==> src/rtl/fp_round_pkg.sv <==
// Shared types and constants for the pipelined IEEE-754 rounding/packing unit.
package fp_round_pkg;

  typedef enum logic [2:0] {
    Rne = 3'b000,
    Rtz = 3'b001,
    Rdn = 3'b010,
    Rup = 3'b011,
    Rmm = 3'b100
  } rm_e;

  // Result class picked by the S1 priority chain.
  typedef enum logic [2:0] {
    ClsNan,
    ClsInf,
    ClsZero,
    ClsOvf,
    ClsUnf,
    ClsRound
  } cls_e;

  localparam int unsigned FlagNv = 4;
  localparam int unsigned FlagDz = 3;
  localparam int unsigned FlagOf = 2;
  localparam int unsigned FlagUf = 1;
  localparam int unsigned FlagNx = 0;

  typedef struct packed {
    logic sign;
    logic fixed;  // field already final, S2 skips the increment
    logic inc;
  } s1_entry_t;

  // Field helpers return {exp, man} right-aligned in 64 bits; callers slice.
  function automatic logic [63:0] ones(input int unsigned w);
    return (64'd1 << w) - 64'd1;
  endfunction

  function automatic logic [63:0] inf(input int unsigned exp_w, input int unsigned man_w);
    return ones(exp_w) << man_w;
  endfunction

  function automatic logic [63:0] max_finite(input int unsigned exp_w, input int unsigned man_w);
    return ((ones(exp_w) - 64'd1) << man_w) | ones(man_w);
  endfunction

  function automatic logic [63:0] canon_nan(input int unsigned exp_w, input int unsigned man_w);
    return inf(exp_w, man_w) | (64'd1 << (man_w - 1));
  endfunction

endpackage

==> src/rtl/fp_round_incr.sv <==
// Mantissa round-up with exponent carry and post-round overflow detection.
module fp_round_incr #(
  parameter int unsigned EXP_W = 8,
  parameter int unsigned MAN_W = 23
) (
  input  logic [EXP_W-1:0] exp_norm,
  input  logic [MAN_W-1:0] man_norm,
  input  logic             inc,
  output logic [EXP_W-1:0] exp_rnd,
  output logic [MAN_W-1:0] man_rnd,
  output logic             ovf
);

  logic carry;

  always_comb begin
    {carry, man_rnd} = {1'b0, man_norm} + (MAN_W + 1)'(inc);
    exp_rnd          = exp_norm + EXP_W'(carry);
    ovf              = &exp_rnd;
  end

endmodule

==> src/rtl/fp_round_pipe.sv <==
// Two-stage IEEE-754 round/pack unit with valid/ready handshake and flush.
// Define FP_ROUND_FLAGS_EN to produce fflags; otherwise out_flags is tied to zero.
module fp_round_pipe
  import fp_round_pkg::*;
#(
  parameter int unsigned EXP_W = 8,
  parameter int unsigned MAN_W = 23,
  parameter int unsigned GRS_W = 24,
  parameter int unsigned TAG_W = 5
) (
  input  logic                     clk,
  input  logic                     reset,
  input  logic                     flush,
  input  logic                     in_valid,
  output logic                     in_ready,
  input  logic                     in_nan,
  input  logic                     in_inf1,
  input  logic                     in_inf2,
  input  logic                     in_sign1,
  input  logic                     in_sign2,
  input  logic                     in_sign_res,
  input  logic                     in_underflow,
  input  logic [EXP_W-1:0]         in_exp_norm,
  input  logic [MAN_W-1:0]         in_man_norm,
  input  logic [GRS_W-1:0]         in_grs,
  input  logic [2:0]               in_rm,
  input  logic [TAG_W-1:0]         in_tag,
  output logic                     out_valid,
  input  logic                     out_ready,
  output logic [EXP_W+MAN_W:0]     out_result,
  output logic [4:0]               out_flags,
  output logic [TAG_W-1:0]         out_tag
);

  localparam int unsigned FieldW = EXP_W + MAN_W;
  localparam logic [63:0] NanW = canon_nan(EXP_W, MAN_W);
  localparam logic [63:0] InfW = inf(EXP_W, MAN_W);
  localparam logic [63:0] MaxW = max_finite(EXP_W, MAN_W);
  localparam logic [FieldW-1:0] NanBits = NanW[FieldW-1:0];
  localparam logic [FieldW-1:0] InfBits = InfW[FieldW-1:0];
  localparam logic [FieldW-1:0] MaxBits = MaxW[FieldW-1:0];

  logic s1_valid_q, s2_valid_q, s1_load, s2_load;
  s1_entry_t s1_d, s1_q;
  logic [FieldW-1:0] field_d, s1_field_q;
  logic [TAG_W-1:0] s1_tag_q, out_tag_q;
  logic [FieldW:0] result_d, out_result_q;
  cls_e cls;
  logic g, r, s, to_max;

  assign s2_load  = !s2_valid_q || out_ready;
  assign s1_load  = !s1_valid_q || s2_load;
  assign in_ready = flush || s1_load;

  assign g = in_grs[GRS_W-1];
  assign r = in_grs[GRS_W-2];
  assign s = |in_grs[GRS_W-3:0];

  always_comb begin
    case (in_rm)
      Rtz:     to_max = 1'b1;
      Rdn:     to_max = !in_sign_res;
      Rup:     to_max = in_sign_res;
      default: to_max = 1'b0;
    endcase
  end

  // S1: classification in priority order plus the round-up decision.
  always_comb begin
    cls        = ClsRound;
    s1_d.sign  = in_sign_res;
    s1_d.inc   = 1'b0;
    field_d    = {in_exp_norm, in_man_norm};
    if (in_rm > 3'd4 || in_nan || (in_inf1 && in_inf2 && (in_sign1 != in_sign2))) begin
      cls       = ClsNan;
      s1_d.sign = 1'b0;
      field_d   = NanBits;
    end else if (in_inf1 || in_inf2) begin
      cls       = ClsInf;
      s1_d.sign = in_inf1 ? in_sign1 : in_sign2;
      field_d   = InfBits;
    end else if (in_exp_norm == '0 && in_man_norm == '0) begin
      cls       = ClsZero;
      s1_d.sign = (in_sign1 == in_sign2) ? in_sign_res : (in_rm == Rdn);
      field_d   = '0;
    end else if (&in_exp_norm) begin
      cls       = ClsOvf;
      field_d   = to_max ? MaxBits : InfBits;
    end else if (in_underflow) begin
      cls       = ClsUnf;
      field_d   = '0;
    end else begin
      case (in_rm)
        Rne:     s1_d.inc = g && (r || s || in_man_norm[0]);
        Rdn:     s1_d.inc = in_sign_res && (g || r || s);
        Rup:     s1_d.inc = !in_sign_res && (g || r || s);
        Rmm:     s1_d.inc = g;
        default: s1_d.inc = 1'b0;
      endcase
    end
    s1_d.fixed = (cls != ClsRound);
  end

  always_ff @(posedge clk) begin
    if (reset || flush) begin
      s1_valid_q <= 1'b0;
    end else if (s1_load) begin
      s1_valid_q <= in_valid;
    end
    if (s1_load && in_valid) begin
      s1_q       <= s1_d;
      s1_field_q <= field_d;
      s1_tag_q   <= in_tag;
    end
  end

  // S2: apply the increment and pack.
  logic [EXP_W-1:0] exp_rnd;
  logic [MAN_W-1:0] man_rnd;
  logic ovf, ovf_hit;

  fp_round_incr #(
    .EXP_W (EXP_W),
    .MAN_W (MAN_W)
  ) u_incr (
    .exp_norm (s1_field_q[FieldW-1:MAN_W]),
    .man_norm (s1_field_q[MAN_W-1:0]),
    .inc      (s1_q.inc),
    .exp_rnd  (exp_rnd),
    .man_rnd  (man_rnd),
    .ovf      (ovf)
  );

  assign ovf_hit = !s1_q.fixed && ovf;

  always_comb begin
    if (s1_q.fixed) begin
      result_d = {s1_q.sign, s1_field_q};
    end else if (ovf_hit) begin
      result_d = {s1_q.sign, InfBits};
    end else begin
      result_d = {s1_q.sign, exp_rnd, man_rnd};
    end
  end

  always_ff @(posedge clk) begin
    if (reset) begin
      s2_valid_q   <= 1'b0;
      out_result_q <= '0;
      out_tag_q    <= '0;
    end else begin
      if (flush) begin
        s2_valid_q <= 1'b0;
      end else if (s2_load) begin
        s2_valid_q <= s1_valid_q;
      end
      if (s2_load && s1_valid_q) begin
        out_result_q <= result_d;
        out_tag_q    <= s1_tag_q;
      end
    end
  end

  assign out_valid  = s2_valid_q;
  assign out_result = out_result_q;
  assign out_tag    = out_tag_q;

`ifdef FP_ROUND_FLAGS_EN
  logic [4:0] s1_flags_d, s1_flags_q, out_flags_q, ovf_flags;

  always_comb begin
    s1_flags_d = '0;
    unique case (cls)
      ClsNan:   s1_flags_d[FlagNv] = 1'b1;
      ClsOvf:   begin
        s1_flags_d[FlagOf] = 1'b1;
        s1_flags_d[FlagNx] = 1'b1;
      end
      ClsUnf:   begin
        s1_flags_d[FlagUf] = 1'b1;
        s1_flags_d[FlagNx] = 1'b1;
      end
      ClsRound: s1_flags_d[FlagNx] = g || r || s;
      default:  s1_flags_d = '0;
    endcase
  end

  always_comb begin
    ovf_flags         = '0;
    ovf_flags[FlagOf] = ovf_hit;
    ovf_flags[FlagNx] = ovf_hit;
  end

  always_ff @(posedge clk) begin
    if (s1_load && in_valid) begin
      s1_flags_q <= s1_flags_d;
    end
    if (reset) begin
      out_flags_q <= '0;
    end else if (s2_load && s1_valid_q) begin
      out_flags_q <= s1_flags_q | ovf_flags;
    end
  end

  assign out_flags = out_flags_q;
`else
  assign out_flags = '0;
`endif

endmodule

==> config.mk <==
export PLATFORM = ihp-sg13g2
export DESIGN_NAME = fp_round_pipe
export DESIGN_NICKNAME = d
export VERILOG_FILES = /design/src/rtl/fp_round_pkg.sv /design/src/rtl/fp_round_incr.sv /design/src/rtl/fp_round_pipe.sv
export SDC_FILE = /design/constraint.sdc
export NUM_CORES = 1
export LEC_CHECK = 0
export BUFFER_PORTS_ARGS = -buffer_cell sg13g2_buf_1
export CAP_MARGIN = 10
export CORE_MARGIN = 25
export CORE_UTILIZATION = 58
export CTS_CLUSTER_DIAMETER = 60
export DETAILED_ROUTE_END_ITERATION = 8
export PLACE_DENSITY = 0.87
export SYNTH_ARGS = -nofsm -noshare
export SYNTH_HDL_FRONTEND = slang
export SYNTH_SLANG_ARGS = --single-unit
==> constraint.sdc <==
create_clock -name clk -period 2.9 [get_ports clk]
set_clock_uncertainty 0.1 [all_clocks]
set_input_delay 0.29 -clock clk [delete_from_list [all_inputs] [get_ports clk]]
set_output_delay 0.29 -clock clk [all_outputs]
set_load 0.005 [all_outputs]
* After elaboration in Yosys (flattened, before gate mapping)
Cells that the tools add are included. W data, S select, Z words.
Word-level totals: bits of input ports 75, bits in registers 78, output and inout bits 44
Operators by class: equal/unequal tests 7, reductions and logical operators 34, $add $sub $neg 2, muxes and demuxes 18, $lt $le $gt $ge 1
Operators by type and width (count):
- $mux W31 | 5
- $add A23 B1 Y24 | 1
- $mux W24 | 1
- $logic_not A23 Y1 | 1
- $mux W23 | 1
- $reduce_or A22 Y1 | 1
- $reduce_and A8 Y1 | 2
- $mux W3 | 4
- $logic_or A1 B1 Y1 | 11
- $logic_and A1 B1 Y1 | 9
- $add A8 B1 Y8 | 1
- $logic_not A8 Y1 | 1
- $eq A3 B2 Y1 const B | 2
- $mux W1 | 5
- $reduce_or A5 Y1 | 1
- $logic_not A1 Y1 | 4
- $pmux W1 S4 | 1
- $reduce_or A2 Y1 | 2
- $eq A3 B1 Y1 const B | 1
- $eq A3 B3 Y1 const B | 1
- $gt A3 B3 Y1 const B | 1
- $logic_not A3 Y1 | 1
- $ne A3 B3 Y1 const B | 1
- $pmux W1 S3 | 1
- other kinds (3) | 3

* Longest topological paths before layout
Gate-level depths: netlist (run 1).
depth after elaboration 6, depth in mapped cells 9, gate-level depth less buffers 5

* Modules after synthesis
From an unflattened synthesis (run 1), not the netlist that was laid out.
Unflattened totals: cell total of the unflattened synthesis 513, area, all modules 8215.2 um^2
Modules (own cells, without submodules):
- fp_round_pipe | area an instance 7132.0 um^2, times used 1, cells each 419
- fp_round_incr | area an instance 1083.2 um^2, times used 1, cells each 94

* Worst setup path before layout (run 1)
No wires, ideal clock.
path kind input-to-reg, start point input port in_rm[0], end point register s1_field_q[10], arrival time 1186 ps, required time 2673 ps, setup slack 1487 ps, library setup time 127 ps, cell stages on the path 9, cells stage by stage buf_4 o21ai_1 and4_1 and3_1 buf_4 nand3b_1 buf_4 buf_4 o21ai_1
On the way: longest elaborated chain between the ends 4, elaborated cells between the ends (all ways) 10
Ends and longest elaborated chain:
- from (decl) | line fp_round_pipe.sv:26 | input logic [2:0] in_rm,
- $eq A3 B2 Y1, or another cell as far along | line fp_round_pipe.sv:60 | case (in_rm)
- $pmux W1 S3 / $logic_or A1 B1 Y1 (equally long branches) | line fp_round_pipe.sv:60, fp_round_pipe.sv:74
- $mux W24 / $logic_or A1 B1 Y1 (equally long branches) | line fp_round_pipe.sv:88, fp_round_pipe.sv:74
- $mux W31 / $reduce_or A3 Y1 (equally long branches)
- to (signal assigned) | line fp_round_pipe.sv:112 | s1_field_q <= field_d;
- to (decl) | line fp_round_pipe.sv:45 | logic [FieldW-1:0] field_d, s1_field_q;
Parallel ways exist; a longest one is shown, timed or not. A chain may end at the register's enable or synchronous reset.

* Worst setup path after layout (run 1)
start point register s1_field_q[10], end point register out_result_q[10], in the netlist out_result[10]
On the way: longest elaborated chain between the ends 6
Ends and longest elaborated chain:
- $add A23 B1 Y24 | line fp_round_incr.sv:17 | {carry, man_rnd} = {1'b0, man_norm} + (MAN_W + 1)'(inc);
- $add A8 B1 Y8 | line fp_round_incr.sv:18 | exp_rnd = exp_norm + EXP_W'(carry);
- $reduce_and A8 Y1 | line fp_round_incr.sv:19 | ovf = &exp_rnd;
- $logic_and A1 B1 Y1 | line fp_round_pipe.sv:134 | assign ovf_hit = !s1_q.fixed && ovf;
- $mux W31 | line fp_round_pipe.sv:139 | end else if (ovf_hit) begin
- $mux W31 (*) | line fp_round_pipe.sv:137 | if (s1_q.fixed) begin
- to (signal assigned) | line fp_round_pipe.sv:158 | out_result_q <= result_d;
- to (decl) | line fp_round_pipe.sv:47 | logic [FieldW:0] result_d, out_result_q;
Every way passes the cells marked *; elsewhere a longest branch is shown, timed or not.

==> results of run 1 <==
-- critical path, delay by kind of cell, from the launching register on --
kind,cells,cell delay [ps]
AND/OR/NAND/NOR,3,770
flip-flops,1,230
AO/OA/AOI/OAI,2,260
buffers and inverters,2,370
-- cell usage after synthesis (3+ instances only) --
cell             instances
sg13g2_a21oi_1          15
sg13g2_a22oi_1          33
sg13g2_and2_1           10
sg13g2_and4_1            8
sg13g2_buf_1            26
sg13g2_buf_2             4
sg13g2_buf_4             7
sg13g2_buf_8             6
sg13g2_dfrbpq_1         78
sg13g2_inv_1            37
sg13g2_mux2_1           11
sg13g2_nand2_1          61
sg13g2_nand2b_1         11
sg13g2_nand3_1          13
sg13g2_nand3b_1          3
sg13g2_nand4_1          17
sg13g2_nor2_1            6
sg13g2_nor2b_1          10
sg13g2_nor3_1           11
sg13g2_nor4_1           15
sg13g2_o21ai_1          55
sg13g2_or2_1             3
sg13g2_xnor2_1          11
sg13g2_xor2_1           17
-- stage by stage --
stage | utilization, % | total power [W]
floorplan | - | 0.00157
global placement | 68.4 | 0.00162
detailed placement | 68.4 | 0.00162
CTS | 71.6 | 0.00231
global route | 71.6 | 0.00238
finish | 71.6 | 0.00230
-- cells by family (layout without fill, tap and decap cells) --
family	after synthesis	after routing	synth area share (%)
xor+xnor	28	28	5.25
mux	11	11	2.58
flops	78	78	49.3
simple gates	175	175	20.9
buf+inv	80	198	8.64
other cells	2	83	0.187
compound gates	105	105	13.1
-- layer usage --
metal,global-route usage [%],vias to the layer above
Metal1,-,2027
Metal2,21.7,1691
Metal3,13.5,84
Metal4,0.0843,3
Metal5,0,-
-- area by class of cell --
class	count	area (sq um)	area share, %
flip-flops and latches	78	3820	41.0
multi-input cells	319	3240	34.8
clock buffers	17	392	4.21
clock inverters	2	10.9	0.117
inverters	37	201	2.16
repair buffers	142	1050	11.2
tie cells	83	602	6.46
-- power breakdown --
part           internal [W]  switching (W)
Clock              0.000417       0.000267
Sequential          0.00147      0.0000134
Combinational     0.0000516      0.0000777
-- worst max-delay path by stage --
stage,end,startpoint
2_1_floorplan,s1_field_q[10]$_SDFFCE_PP0P_,in_rm[0]
3_3_place_gp,s1_field_q[9]$_SDFFCE_PP0P_,in_rm[0]
3_5_place_dp,s1_field_q[13]$_SDFFCE_PP0P_,in_rm[0]
4_1_cts,out_result[10]$_SDFFE_PP0P_,s1_field_q[10]$_SDFFCE_PP0P_
5_1_grt,out_result[10]$_SDFFE_PP0P_,s1_field_q[10]$_SDFFCE_PP0P_
6_report,out_result[10]$_SDFFE_PP0P_,s1_field_q[10]$_SDFFCE_PP0P_
-- state kept, by name, indices dropped and copies added (netlist names) --
name	flops
out_result	32
s1_field_q	31
out_tag	5
s1_tag_q	5
s1_q	3
out_valid	1
s1_valid_q	1
-- cells in the final DEF, fill, tap and decap left out, drive strengths merged, types with 12 or more instances in the layout --
cell type  count
a21oi         15
a22oi         33
buf          158
dfrbpq        78
inv           39
nand2         61
nand3         13
nand4         17
nor3          12
nor4          16
o21ai         55
tiehi         78
xor2          17
==> impl_summary.log, run 1 <==
INFO  metric synth_flop_cell = sg13g2_dfrbpq_1
INFO  metric critical_path.cell_chain = and4_1 -> nand3_1 -> o21ai_1 -> nand4_1 -> buf_1 -> buf_1 -> o21ai_1
INFO  metric tightest_slew = 377 ps
INFO  metric io-pin-count = 119
INFO  metric placement.setup.worst_slack = 1010 ps
INFO  metric min_delay_worst_endpoint = out_result[30]$_SDFFE_PP0P_
INFO  metric initial_antenna_violation_count = 0
INFO  metric synth_top_area_share = 49.3%
INFO  metric maxSlewHeadroom = 85.0%
INFO  metric drt-initial-drc-count = 232
INFO  metric die_w = 166 microns
INFO  metric wl_metal3 = 7.56 mm
INFO  metric fin_crit = 1870 ps
INFO  metric layout.filler_cells = 585
INFO  metric report.final.setup_viol = 0
INFO  metric place_hpwl = 14.1 mm
INFO  metric crit_path_capture_type = flip-flop
INFO  metric length_in_cells_of_the_worst_reg_to_reg_path = 7
INFO  metric wl = 16.9 mm
INFO  metric critPathArrivalTime = 1970 ps
INFO  metric ys_top_cells_by_area = sg13g2_dfrbpq_1, sg13g2_o21ai_1, sg13g2_nand2_1
INFO  metric antenna_cells = 0
INFO  metric num_rows = 30
INFO  metric timing_max_transition_violations_final = 0
INFO  metric synth_warnings = 1
INFO  metric hold_violation_count_in_the_final_report = 0
INFO  metric numPlacedInstances = 658
INFO  metric worst-r2r-setup-slack = 1030 ps
INFO  metric grt_remaining_overflow = 0
INFO  metric metal2_length = 8.86 mm
INFO  metric well_tap_count = 0
INFO  metric design.core.area = 13000 sq um
INFO  metric postCtsSetupBuffers = 0
INFO  metric sum_of_metal4_wire_segment_lengths_after_detailed_routing = 496 microns
INFO  metric nets = 753
INFO  metric path_max_fanout = 8
INFO  metric power.density_cell_area = 247 nW/um^2
INFO  metric initial_core_util = 59.6%
INFO  metric dr_total_vias = 3805
INFO  metric routed.top_layer = Metal5
INFO  metric drt_pass1_iterations = 4
INFO  metric max-vdd-ir-drop = 4.51 mV
INFO  metric io_buffer_count = 113
INFO  metric timing.hold.worst.class = primary input to flip-flop
INFO  metric timing.critical_path.from_type = flip-flop
INFO  metric fin_crit_sh = 64.6%
INFO  metric avgRoutedWirePerCell = 25.0 microns
INFO  metric die_area = 27400 sq um
INFO  metric synth_top_cell_by_area = sg13g2_dfrbpq_1
INFO  metric cts_tree = done
INFO  metric timing.final.ws_setup = 1030 ps
INFO  metric holdPathStages = 2
INFO  metric height_of_the_chip = 166 microns
INFO  metric clock.fmax = 533 MHz
INFO  metric clock_tree.htree_level_count = 4
INFO  metric finalSetupTns = 0 ps
INFO  metric via_count_of_the_first_global_routing_pass = 3982
INFO  metric sequential_share_of_the_synthesized_area = 49.3%
INFO  metric cts_made_buffers = 17
INFO  metric syn_inst = 479
INFO  metric final_instance_count_without_filler_cells = 678
INFO  metric layout-area-overhead-vs-synth = 20.3%
INFO  metric yosys_cell_types = 32
INFO  metric static-leakage-power = 280 nW
INFO  metric beginning_of_the_worst_hold_path = reset
INFO  metric violations = fanout limit
INFO  metric rsz0062_at_grt = no
INFO  metric post_cts.resized_instances = 0
INFO  metric synthesis.area = 7750 sq um
INFO  metric synth_area_per_cell = 16.2 sq um
INFO  metric ant_nets = 0
INFO  metric worstSkewPairLatency = 330 ps
INFO  metric critical_path.max_stage_delay = 350 ps
INFO  metric drc_errors = 0
INFO  metric maximum_number_of_pins_on_one_net_before_global_route_repair = 17
INFO  metric cts_clk_pin_slew_worst_paths = 30 ps
INFO  metric vias_per_cell = 5.61
INFO  metric pins_over_their_fanout_limit = 1
INFO  metric worst_r2r_endpoint = out_result[10]$_SDFFE_PP0P_
INFO  metric ys_seq_elements = 78
INFO  metric grt_pass1_wl = 26.1 mm
INFO  metric worst_r2r_startpoint = s1_field_q[10]$_SDFFCE_PP0P_
INFO  metric outcome = finished, violations left
INFO  metric maxCapViolations = 0
INFO  metric cts.hold.buffers_added = 1
INFO  metric post_route_cells_drive_above_1_share = 2.95%
INFO  metric gp_congestion = 0.621
INFO  metric slowest_cell_on_crit_path = sg13g2_nand4_1
INFO  metric clock_tree_sinks = 78
INFO  metric worstPathRequired = 3000 ps
INFO  metric clock-root-buffer = sg13g2_buf_4
INFO  metric ctsLongestPathBuffers = 2
INFO  metric path_class = flip-flop to flip-flop
INFO  metric whs = 22.4 ps
INFO  metric stdcell_area = 9320 sq um
INFO  metric gr-usage-all-layers = 8.59%
INFO  metric total_placed_instance_area = 8900 sq um
(Power assumes the default switching activity.)
==> run 2: changes to the inputs <==
- CORE_UTILIZATION: 58 -> 54
- PLACE_DENSITY: 0.87 -> 0.82
- clock period: 2.9 -> 1.9 ns (I/O delays scaled with it)
==> run 2 against run 1 <==
Net effect: the flow still finishes with violations (fanout limit); critical path depth fell by 1; fmax increased by 16%; total power is 55% higher; cell count is 5.6% higher; wire length rose by 5.8%; clock power increased by 54%; setup slack lost 740 ps; first-iteration DRC count grew 31%; sequential power grew 52%; utilization down 0.61 points; die area grew 5.1%; sequential share of layout area fell by 2.4 points; critical path type unchanged.
==> impl_summary.log, run 2 (synthesis results as in run 1) <==
INFO  metric outcome = finished, violations left
INFO  metric violations = fanout limit
INFO  metric hold_violation_count_in_the_final_report = 0 (unchanged)
INFO  metric well_tap_count = 0 (unchanged)
INFO  metric static-leakage-power = 306 nW (+9.1%)
INFO  metric io-pin-count = 119 (unchanged)
INFO  metric gr-usage-all-layers = 8.41% (-0.18 points)
INFO  metric slowest_cell_on_crit_path = sg13g2_nor3_1
INFO  metric layout.filler_cells = 668 (+14%)
INFO  metric via_count_of_the_first_global_routing_pass = 4025 (+1.1%)
INFO  metric fin_crit = 1610 ps (-261 ps)
INFO  metric numPlacedInstances = 663 (+0.76%)
INFO  metric power.density_cell_area = 359 nW/um^2 (+45%)
INFO  metric worst-path-buf-inv = 1 (-1)
INFO  metric vias_per_cell = 5.72 (+1.9%)
INFO  metric total_placed_instance_area = 8950 sq um (+0.55%)
INFO  metric mostFrequentLayoutCells = sg13g2_buf_1, sg13g2_dfrbpq_1, sg13g2_tiehi
INFO  metric rsz0062_at_grt = no
INFO  metric postCtsSetupBuffers = 0 (unchanged)
INFO  metric fin_crit_sh = 84.9% (+20 points)
INFO  metric report.final.setup_viol = 0 (unchanged)
INFO  metric avgRoutedWirePerCell = 25.0 microns (+0.23%)
INFO  metric critical_path.max_stage_delay = 390 ps (+40 ps)
INFO  metric cts_tree = done
INFO  metric io_buffer_count = 113 (unchanged)
INFO  metric clock.fmax = 620 MHz (+16%)
INFO  metric ctsLongestPathBuffers = 2 (unchanged)
INFO  metric wl = 17.9 mm (+5.8%)
INFO  metric drt-initial-drc-count = 304 (+31%)
INFO  metric initial_core_util = 55.6% (-4.0 points)
INFO  metric initial_antenna_violation_count = 0 (unchanged)
INFO  metric timing_max_transition_violations_final = 0 (unchanged)
INFO  metric max-vdd-ir-drop = 11.2 mV (+150%)
INFO  metric worstPathRequired = 2010 ps (-990 ps)
INFO  metric ant_nets = 0 (unchanged)
INFO  metric path_max_fanout = 7 (-1)
INFO  metric pins_over_their_fanout_limit = 1 (unchanged)
INFO  metric worstSkewPairLatency = 330 ps (about the same)
INFO  metric cts.hold.buffers_added = 34 (+33)
INFO  metric nets = 791 (+5.0%)
INFO  metric num_rows = 31 (+3.3%)
INFO  metric antenna_cells = 0 (unchanged)
INFO  metric maxCapViolations = 0 (unchanged)
INFO  metric final_common_cell = sg13g2_buf_1
INFO  metric height_of_the_chip = 170 microns (+2.5%)
INFO  metric largest_register_ff_count = 32 (unchanged)
INFO  metric worst-r2r-setup-slack = 290 ps (-740 ps)
INFO  metric final_instance_count_without_filler_cells = 716 (+5.6%)
INFO  metric stdcell_area = 9910 sq um (+6.3%)
INFO  metric timing.final.ws_setup = 286 ps (-739 ps)
INFO  metric post_route_cells_drive_above_1_share = 3.35% (+0.40 points)
INFO  metric layout-area-overhead-vs-synth = 27.8%
INFO  metric path_class = flip-flop to flip-flop
INFO  metric timing.hold.worst.class = primary input to flip-flop
INFO  metric critPathArrivalTime = 1720 ps (-250 ps)
INFO  metric dr_total_vias = 4094 (+7.6%)
INFO  metric cts_made_buffers = 17 (unchanged)
INFO  metric drc_errors = 0 (unchanged)
INFO  metric tightest_slew = 413 ps (+35.9 ps)
INFO  metric design.core.area = 13900 sq um (+7.2%)
INFO  metric cts_clk_pin_slew_worst_paths = 30 ps (about the same)
INFO  metric clock_tree.htree_level_count = 4 (unchanged)
INFO  metric timing.critical_path.max_delay_family = simple AND/OR/NAND/NOR gates
INFO  metric placement.setup.worst_slack = 206 ps (-802 ps)
INFO  metric maxSlewHeadroom = 83.5% (-1.4 points)
INFO  metric post_cts.resized_instances = 0 (unchanged)
INFO  metric crit_path_capture_type = flip-flop
INFO  metric clock_tree_sinks = 78 (unchanged)
INFO  metric worst_path_most_repeated_cell = sg13g2_nand4_1
INFO  metric gp_congestion = 0.627 (+0.87%)
INFO  metric grt_pass1_wl = 27.1 mm (+3.6%)
INFO  metric critical_path.cell_chain = nand4_1 -> nor3_1 -> buf_2 -> nand4_1 -> xor2_1 -> o21ai_1
INFO  metric maximum_number_of_pins_on_one_net_before_global_route_repair = 17 (unchanged)
INFO  metric die_area = 28800 sq um (+5.1%)
INFO  metric finalSetupTns = 0 ps (unchanged)
INFO  metric timing.critical_path.from_type = flip-flop
INFO  metric clock-root-buffer = sg13g2_buf_4
INFO  metric die_w = 170 microns (+2.5%)
INFO  metric place_hpwl = 14.4 mm (+1.7%)
INFO  metric grt_remaining_overflow = 0 (unchanged)
INFO  metric drt_pass1_iterations = 5 (+1)
==> run 2: cell types whose count changed in the layout (fill, tap and decap cells not counted) <==
cell and delta:
sg13g2_buf_4 +1, sg13g2_dlygate4sd3_1 +33, sg13g2_buf_1 +1, sg13g2_buf_2 +3
==> run 2: stage by stage <==
stage	util [%]	total power [W]	hold WS, ps
finish	71.0	0.00355	8.71
global route	71.0	0.00367	6.22
CTS	71.0	0.00357	5.92
detailed placement	64.2	0.00248	177
global placement	64.2	0.00247	172
floorplan	-	0.00240	149
==> run 2: path summary, 6_finish.rpt <==
check	cells past startpoint	from	end
worst max-delay path	6	s1_field_q[0]$_SDFFCE_PP0P_	out_result[20]$_SDFFE_PP0P_
worst max register to register	6	s1_field_q[0]$_SDFFCE_PP0P_	out_result[20]$_SDFFE_PP0P_
worst min-delay path	3	in_man_norm[0]	s1_field_q[0]$_SDFFCE_PP0P_
worst min register to register	2	out_result[19]$_SDFFE_PP0P_	out_result[19]$_SDFFE_PP0P_
==> run 2: power by group <==
group | switching (W) | internal (W) | total (W)
logic | 0.000126 | 0.000116 | 0.000241
registers | 0.0000206 | 0.00225 | 0.00227
clock network | 0.000408 | 0.000637 | 0.00105
total | 0.000554 | 0.00300 | 0.00355
==> run 2: cell type report <==
class | count | area (sq um) | area share [%]
Timing Repair Buffer | 180 | 1630 | 16.5
Sequential cell | 78 | 3820 | 38.6
Clock inverter | 2 | 10.9 | 0.110
Clock buffer | 17 | 392 | 3.96
Tie cell | 83 | 602 | 6.08
Inverter | 37 | 201 | 2.03
Multi-Input combinational cell | 319 | 3240 | 32.7
==> run 2: worst min-delay path: stages <==
cell and delay (ps):
sg13g2_buf_1 100, sg13g2_inv_1 50, sg13g2_o21ai_1 70
==> run 2: per-layer routing <==
metal   part of all wire [%]  global-route usage, %  routed length (microns)
Metal4                   5.9                  0.486                     1070
Metal2                    51                   21.6                     9170
Metal3                    43                   12.7                     7650
Metal5                  0.13                      0                       23
==> run 3: changes to the inputs <==
- ABC_AREA: default -> 1
- CORE_UTILIZATION: 54 -> 49
- PLACE_DENSITY: 0.82 -> 0.78
- clock period: 1.9 -> 1.4 ns (I/O delays scaled with it)
==> run 3 against run 2 <==
Net effect: the flow finishes with violations (fanout limit, setup timing); first-iteration DRC count shrank 8.9%; sequential share of layout area shrank 4.5 points; register-to-register slack lost 470 ps; sequential power grew 37%; largest power group unchanged; global-route usage grew 0.065 points; setup slack lost 470 ps; cell count grew 24%; via count grew 14%; die area grew 8.1%; hold slack gained 14 ps; critical path type unchanged.
==> impl_summary.log, run 3 <==
INFO  metric outcome = finished, violations left
INFO  metric violations = fanout limit, setup timing
INFO  metric fin_crit_sh = 113% (+28 points)
INFO  metric drt_pass1_iterations = 4 (-1)
INFO  metric final_common_cell = sg13g2_buf_1
INFO  metric synth_top_area_share = 48.7% (-0.63 points)
INFO  metric clock-root-buffer = sg13g2_buf_4
INFO  metric layout-area-overhead-vs-synth = 44.0%
INFO  metric synth_flop_cell = sg13g2_dfrbpq_1
INFO  metric post_route_cells_drive_above_1_share = 13.9% (+10 points)
INFO  metric cts_tree = done
INFO  metric place_hpwl = 15.0 mm (+4.2%)
INFO  metric worstSetupPathDepth = 12 (+6)
INFO  metric worst_path_most_repeated_cell = sg13g2_nand3_1
INFO  metric slowest_cell_on_crit_path = sg13g2_dfrbpq_1
INFO  metric cts_made_buffers = 17 (unchanged)
INFO  metric layout.filler_cells = 702 (+5.1%)
INFO  metric sum_of_metal4_wire_segment_lengths_after_detailed_routing = 648 microns (-39%)
INFO  metric io-pin-count = 119 (unchanged)
INFO  metric syn_inst = 531 (+11%)
INFO  metric worstPathRequired = 1510 ps (-500 ps)
INFO  metric via_count_of_the_first_global_routing_pass = 4752 (+18%)
INFO  metric grt_remaining_overflow = 0 (unchanged)
INFO  metric initial_core_util = 50.0% (-5.5 points)
INFO  metric synth_top_cell_by_area = sg13g2_dfrbpq_1
INFO  metric worst-path-buf-inv = 1 (unchanged)
INFO  metric length_in_cells_of_the_worst_reg_to_reg_path = 12 (+6)
INFO  metric sequential_share_of_the_synthesized_area = 48.7% (-0.63 points)
INFO  metric path_max_fanout = 6 (-1)
INFO  metric gr-usage-all-layers = 8.47% (+0.065 points)
INFO  metric metal2_length = 10.0 mm (+9.2%)
INFO  metric worstSkewPairLatency = 340 ps (about the same)
INFO  metric largest_register_ff_count = 32 (unchanged)
INFO  metric static-leakage-power = 351 nW (+15%)
INFO  metric yosysMostFrequentCell = sg13g2_dfrbpq_1
INFO  metric ff_latch_area = 3850 sq um (+0.66%)
INFO  metric fin_crit = 1590 ps (-28.6 ps)
INFO  metric multi_input_comb_area = 3560 sq um (+9.7%)
INFO  metric critical_path.max_stage_delay = 180 ps (-210 ps)
INFO  metric io_buffer_count = 113 (unchanged)
INFO  metric wl = 19.5 mm (+9.0%)
INFO  metric layout.core_utilization = 72.1% (+1.0 points)
INFO  metric well_tap_count = 0 (unchanged)
INFO  metric maxSlewHeadroom = 91.6% (+8.1 points)
INFO  metric maxCapViolations = 0 (unchanged)
INFO  metric worst_r2r_startpoint = s1_q[0]$_SDFFCE_PP0P_
INFO  metric cts_clk_pin_slew_worst_paths = 30 ps (about the same)
INFO  metric wl_metal3 = 8.86 mm (+16%)
INFO  metric tightest_slew = 210 ps (-203 ps)
INFO  metric placement.setup.worst_slack = -131 ps (-337 ps)
INFO  metric synth_top_cells_by_count = sg13g2_dfrbpq_1, sg13g2_nand2_1, sg13g2_a21oi_1, sg13g2_o21ai_1, sg13g2_inv_1
INFO  metric synth_area_per_cell = 14.8 sq um (-8.6%)
INFO  metric worstSetupStartpoint = s1_q[0]$_SDFFCE_PP0P_
INFO  metric design.core.area = 15700 sq um (+12%)
INFO  metric ys_seq_elements = 78 (unchanged)
INFO  metric timing.critical_path.from_type = flip-flop
INFO  metric die_w = 177 microns (+4.0%)
INFO  metric worst-r2r-setup-slack = -190 ps (-470 ps)
INFO  metric drc_errors = 0 (unchanged)
INFO  metric dr_total_vias = 4680 (+14%)
INFO  metric timing.critical_path.max_delay_family = simple AND/OR/NAND/NOR gates
INFO  metric ys_top_cells_by_area = sg13g2_dfrbpq_1, sg13g2_a21oi_1, sg13g2_nand2_1
INFO  metric power.density_cell_area = 451 nW/um^2 (+26%)
INFO  metric crit_end = out_result[20]$_SDFFE_PP0P_
INFO  metric clock_tree_sinks = 78 (unchanged)
INFO  metric max-vdd-ir-drop = 8.66 mV (-22%)
INFO  metric hold_violation_count_in_the_final_report = 0 (unchanged)
INFO  metric synth_warnings = 1 (unchanged)
INFO  metric worst_r2r_endpoint = out_result[20]$_SDFFE_PP0P_
INFO  metric clock.fmax = 631 MHz (+1.8%)
INFO  metric grt_pass1_wl = 30.2 mm (+11%)
INFO  metric ant_nets = 0 (unchanged)
INFO  metric ctsLongestPathBuffers = 2 (unchanged)
INFO  metric synthesis.area = 7850 sq um (+1.3%)
INFO  metric die_area = 31200 sq um (+8.1%)
INFO  metric totalPowerFinal = 0.00510 W (+43%)
INFO  metric timing.hold.worst.class = primary input to flip-flop
INFO  metric avgRoutedWirePerCell = 22.0 microns (-12%)
INFO  metric yosys_cell_types = 32 (unchanged)
INFO  metric critPathArrivalTime = 1700 ps (-20 ps)
INFO  metric drt-initial-drc-count = 277 (-8.9%)
INFO  metric report.final.setup_viol = 27 (+27)
INFO  metric initial_antenna_violation_count = 0 (unchanged)
INFO  metric num_rows = 33 (+6.5%)
INFO  metric critical_path.cell_chain = nand2_1 -> nor2_2 -> nand2_2 -> nor2_2 -> nand3_1 -> nand2_1 -> nand3_1 -> nor2b_2 -> nand2_2 -> buf_8 -> nand3_1 -> a21oi_2
INFO  metric mostFrequentLayoutCells = sg13g2_buf_1, sg13g2_tiehi, sg13g2_a21oi_1
INFO  metric timing_max_transition_violations_final = 0 (unchanged)
INFO  metric path_class = flip-flop to flip-flop
INFO  metric vias_per_cell = 5.27 (-7.8%)
INFO  metric pins_over_their_fanout_limit = 1 (unchanged)
INFO  metric clock_tree.htree_level_count = 4 (unchanged)
INFO  metric crit_path_capture_type = flip-flop
INFO  metric gp_congestion = 0.612 (-2.3%)
INFO  metric whs = 23.1 ps (+14.4 ps)
INFO  metric timing.final.ws_setup = -185 ps (-471 ps)
INFO  metric nets = 951 (+20%)
INFO  metric maximum_number_of_pins_on_one_net_before_global_route_repair = 17 (unchanged)
INFO  metric rsz0062_at_grt = yes
INFO  metric height_of_the_chip = 177 microns (+4.0%)
INFO  metric antenna_cells = 0 (unchanged)
## run 3: changes by cell type after synthesis, moves of 8 or more
cell,previous run,this run
sg13g2_a21oi_1,15,71
sg13g2_inv_1,37,47
sg13g2_nor2_1,6,33
sg13g2_and4_1,8,0
sg13g2_nand4_1,17,8
sg13g2_nand2_1,61,76
sg13g2_xor2_1,17,2
sg13g2_and2_1,10,1
sg13g2_nand3_1,13,33
sg13g2_nand2_2,0,14
sg13g2_a22oi_1,33,10
sg13g2_a21oi_2,0,11
## run 3: area by class of cell
class	count	area share, %
Timing Repair Buffer	277	22.3
Clock inverter	2	0.0963
Multi-Input combinational cell	369	31.5
Tie cell	83	5.33
Clock buffer	29	4.24
Inverter	50	2.50
Sequential cell	78	34.0
## run 3: per-layer routing
| metal | GRT usage, % | vias to the layer above | part of all wire (%) |
|---|---|---|---|
| Metal5 | 0 | - | 0 |
| Metal4 | 0.130 | 0 | 3.3 |
| Metal3 | 13.6 | 135 | 45 |
| Metal2 | 21.0 | 2080 | 51 |
| Metal1 | - | 2465 | - |
## run 3: cells by family (layout without fill, tap and decap cells)
| kind of cell | after synthesis | after routing | synth area share (%) |
|---|---|---|---|
| compound gates | 149 | 149 | 18.2 |
| xor+xnor | 7 | 7 | 1.29 |
| buf+inv | 82 | 358 | 7.74 |
| flops | 78 | 78 | 48.7 |
| mux | 5 | 5 | 1.16 |
| other cells | 2 | 83 | 0.185 |
| simple gates | 208 | 208 | 22.7 |
## run 3: tightest hold or removal path: cells and delay by family
family	cells	cell delay [ps]
and+or+nand+nor	2	100
AOI/OAI and AO/OA	2	90
buffers and inverters	1	60
## run 3: how the worst min path moves through the flow
| stage | from | to | slack, ps | depth (start not counted) |
|---|---|---|---|---|
| 5_1_grt | in_underflow | s1_field_q[23]$_SDFFCE_PP1P_ | 30 | 4 |
| 4_1_cts | in_inf2 | s1_field_q[23]$_SDFFCE_PP1P_ | 8 | 5 |
| 3_3_place_gp | out_tag[3]$_SDFFE_PP0P_ | out_tag[3]$_SDFFE_PP0P_ | 170 | 2 |
| 3_5_place_dp | out_result[31]$_SDFFE_PP0P_ | out_result[31]$_SDFFE_PP0P_ | 180 | 2 |
| 6_report | in_inf2 | s1_field_q[23]$_SDFFCE_PP1P_ | 20 | 5 |
| 2_1_floorplan | reset | out_result[3]$_SDFFE_PP0P_ | 90 | 1 |
## run 3: report_power, final
group	total [W]	internal (W)	switching [W]
Combinational	0.000417	0.000199	0.000218
Clock	0.00157	0.000962	0.000612
Sequential	0.00310	0.00308	0.0000279
Total	0.00510	0.00424	0.000857
## run 3: stage by stage
stage          instance area [sq um]  cells  setup TNS [ps]
2_1_floorplan                   8460    612            -458
3_3_place_gp                    9810    799            -671
3_5_place_dp                    9810    799           -2330
4_1_cts                        11100    882           -2270
5_1_grt                        11300    888           -6000
6_report                       11300    888           -3970
## run 3: timing repair
item,4_1_cts,5_1_grt
resized for setup,11,38
endpoints found under the setup margin,27,56
cloned,0,0
pin swaps,6,19
endpoints found under the hold margin,41,0
setup buffers,11,12
hold buffers,41,0
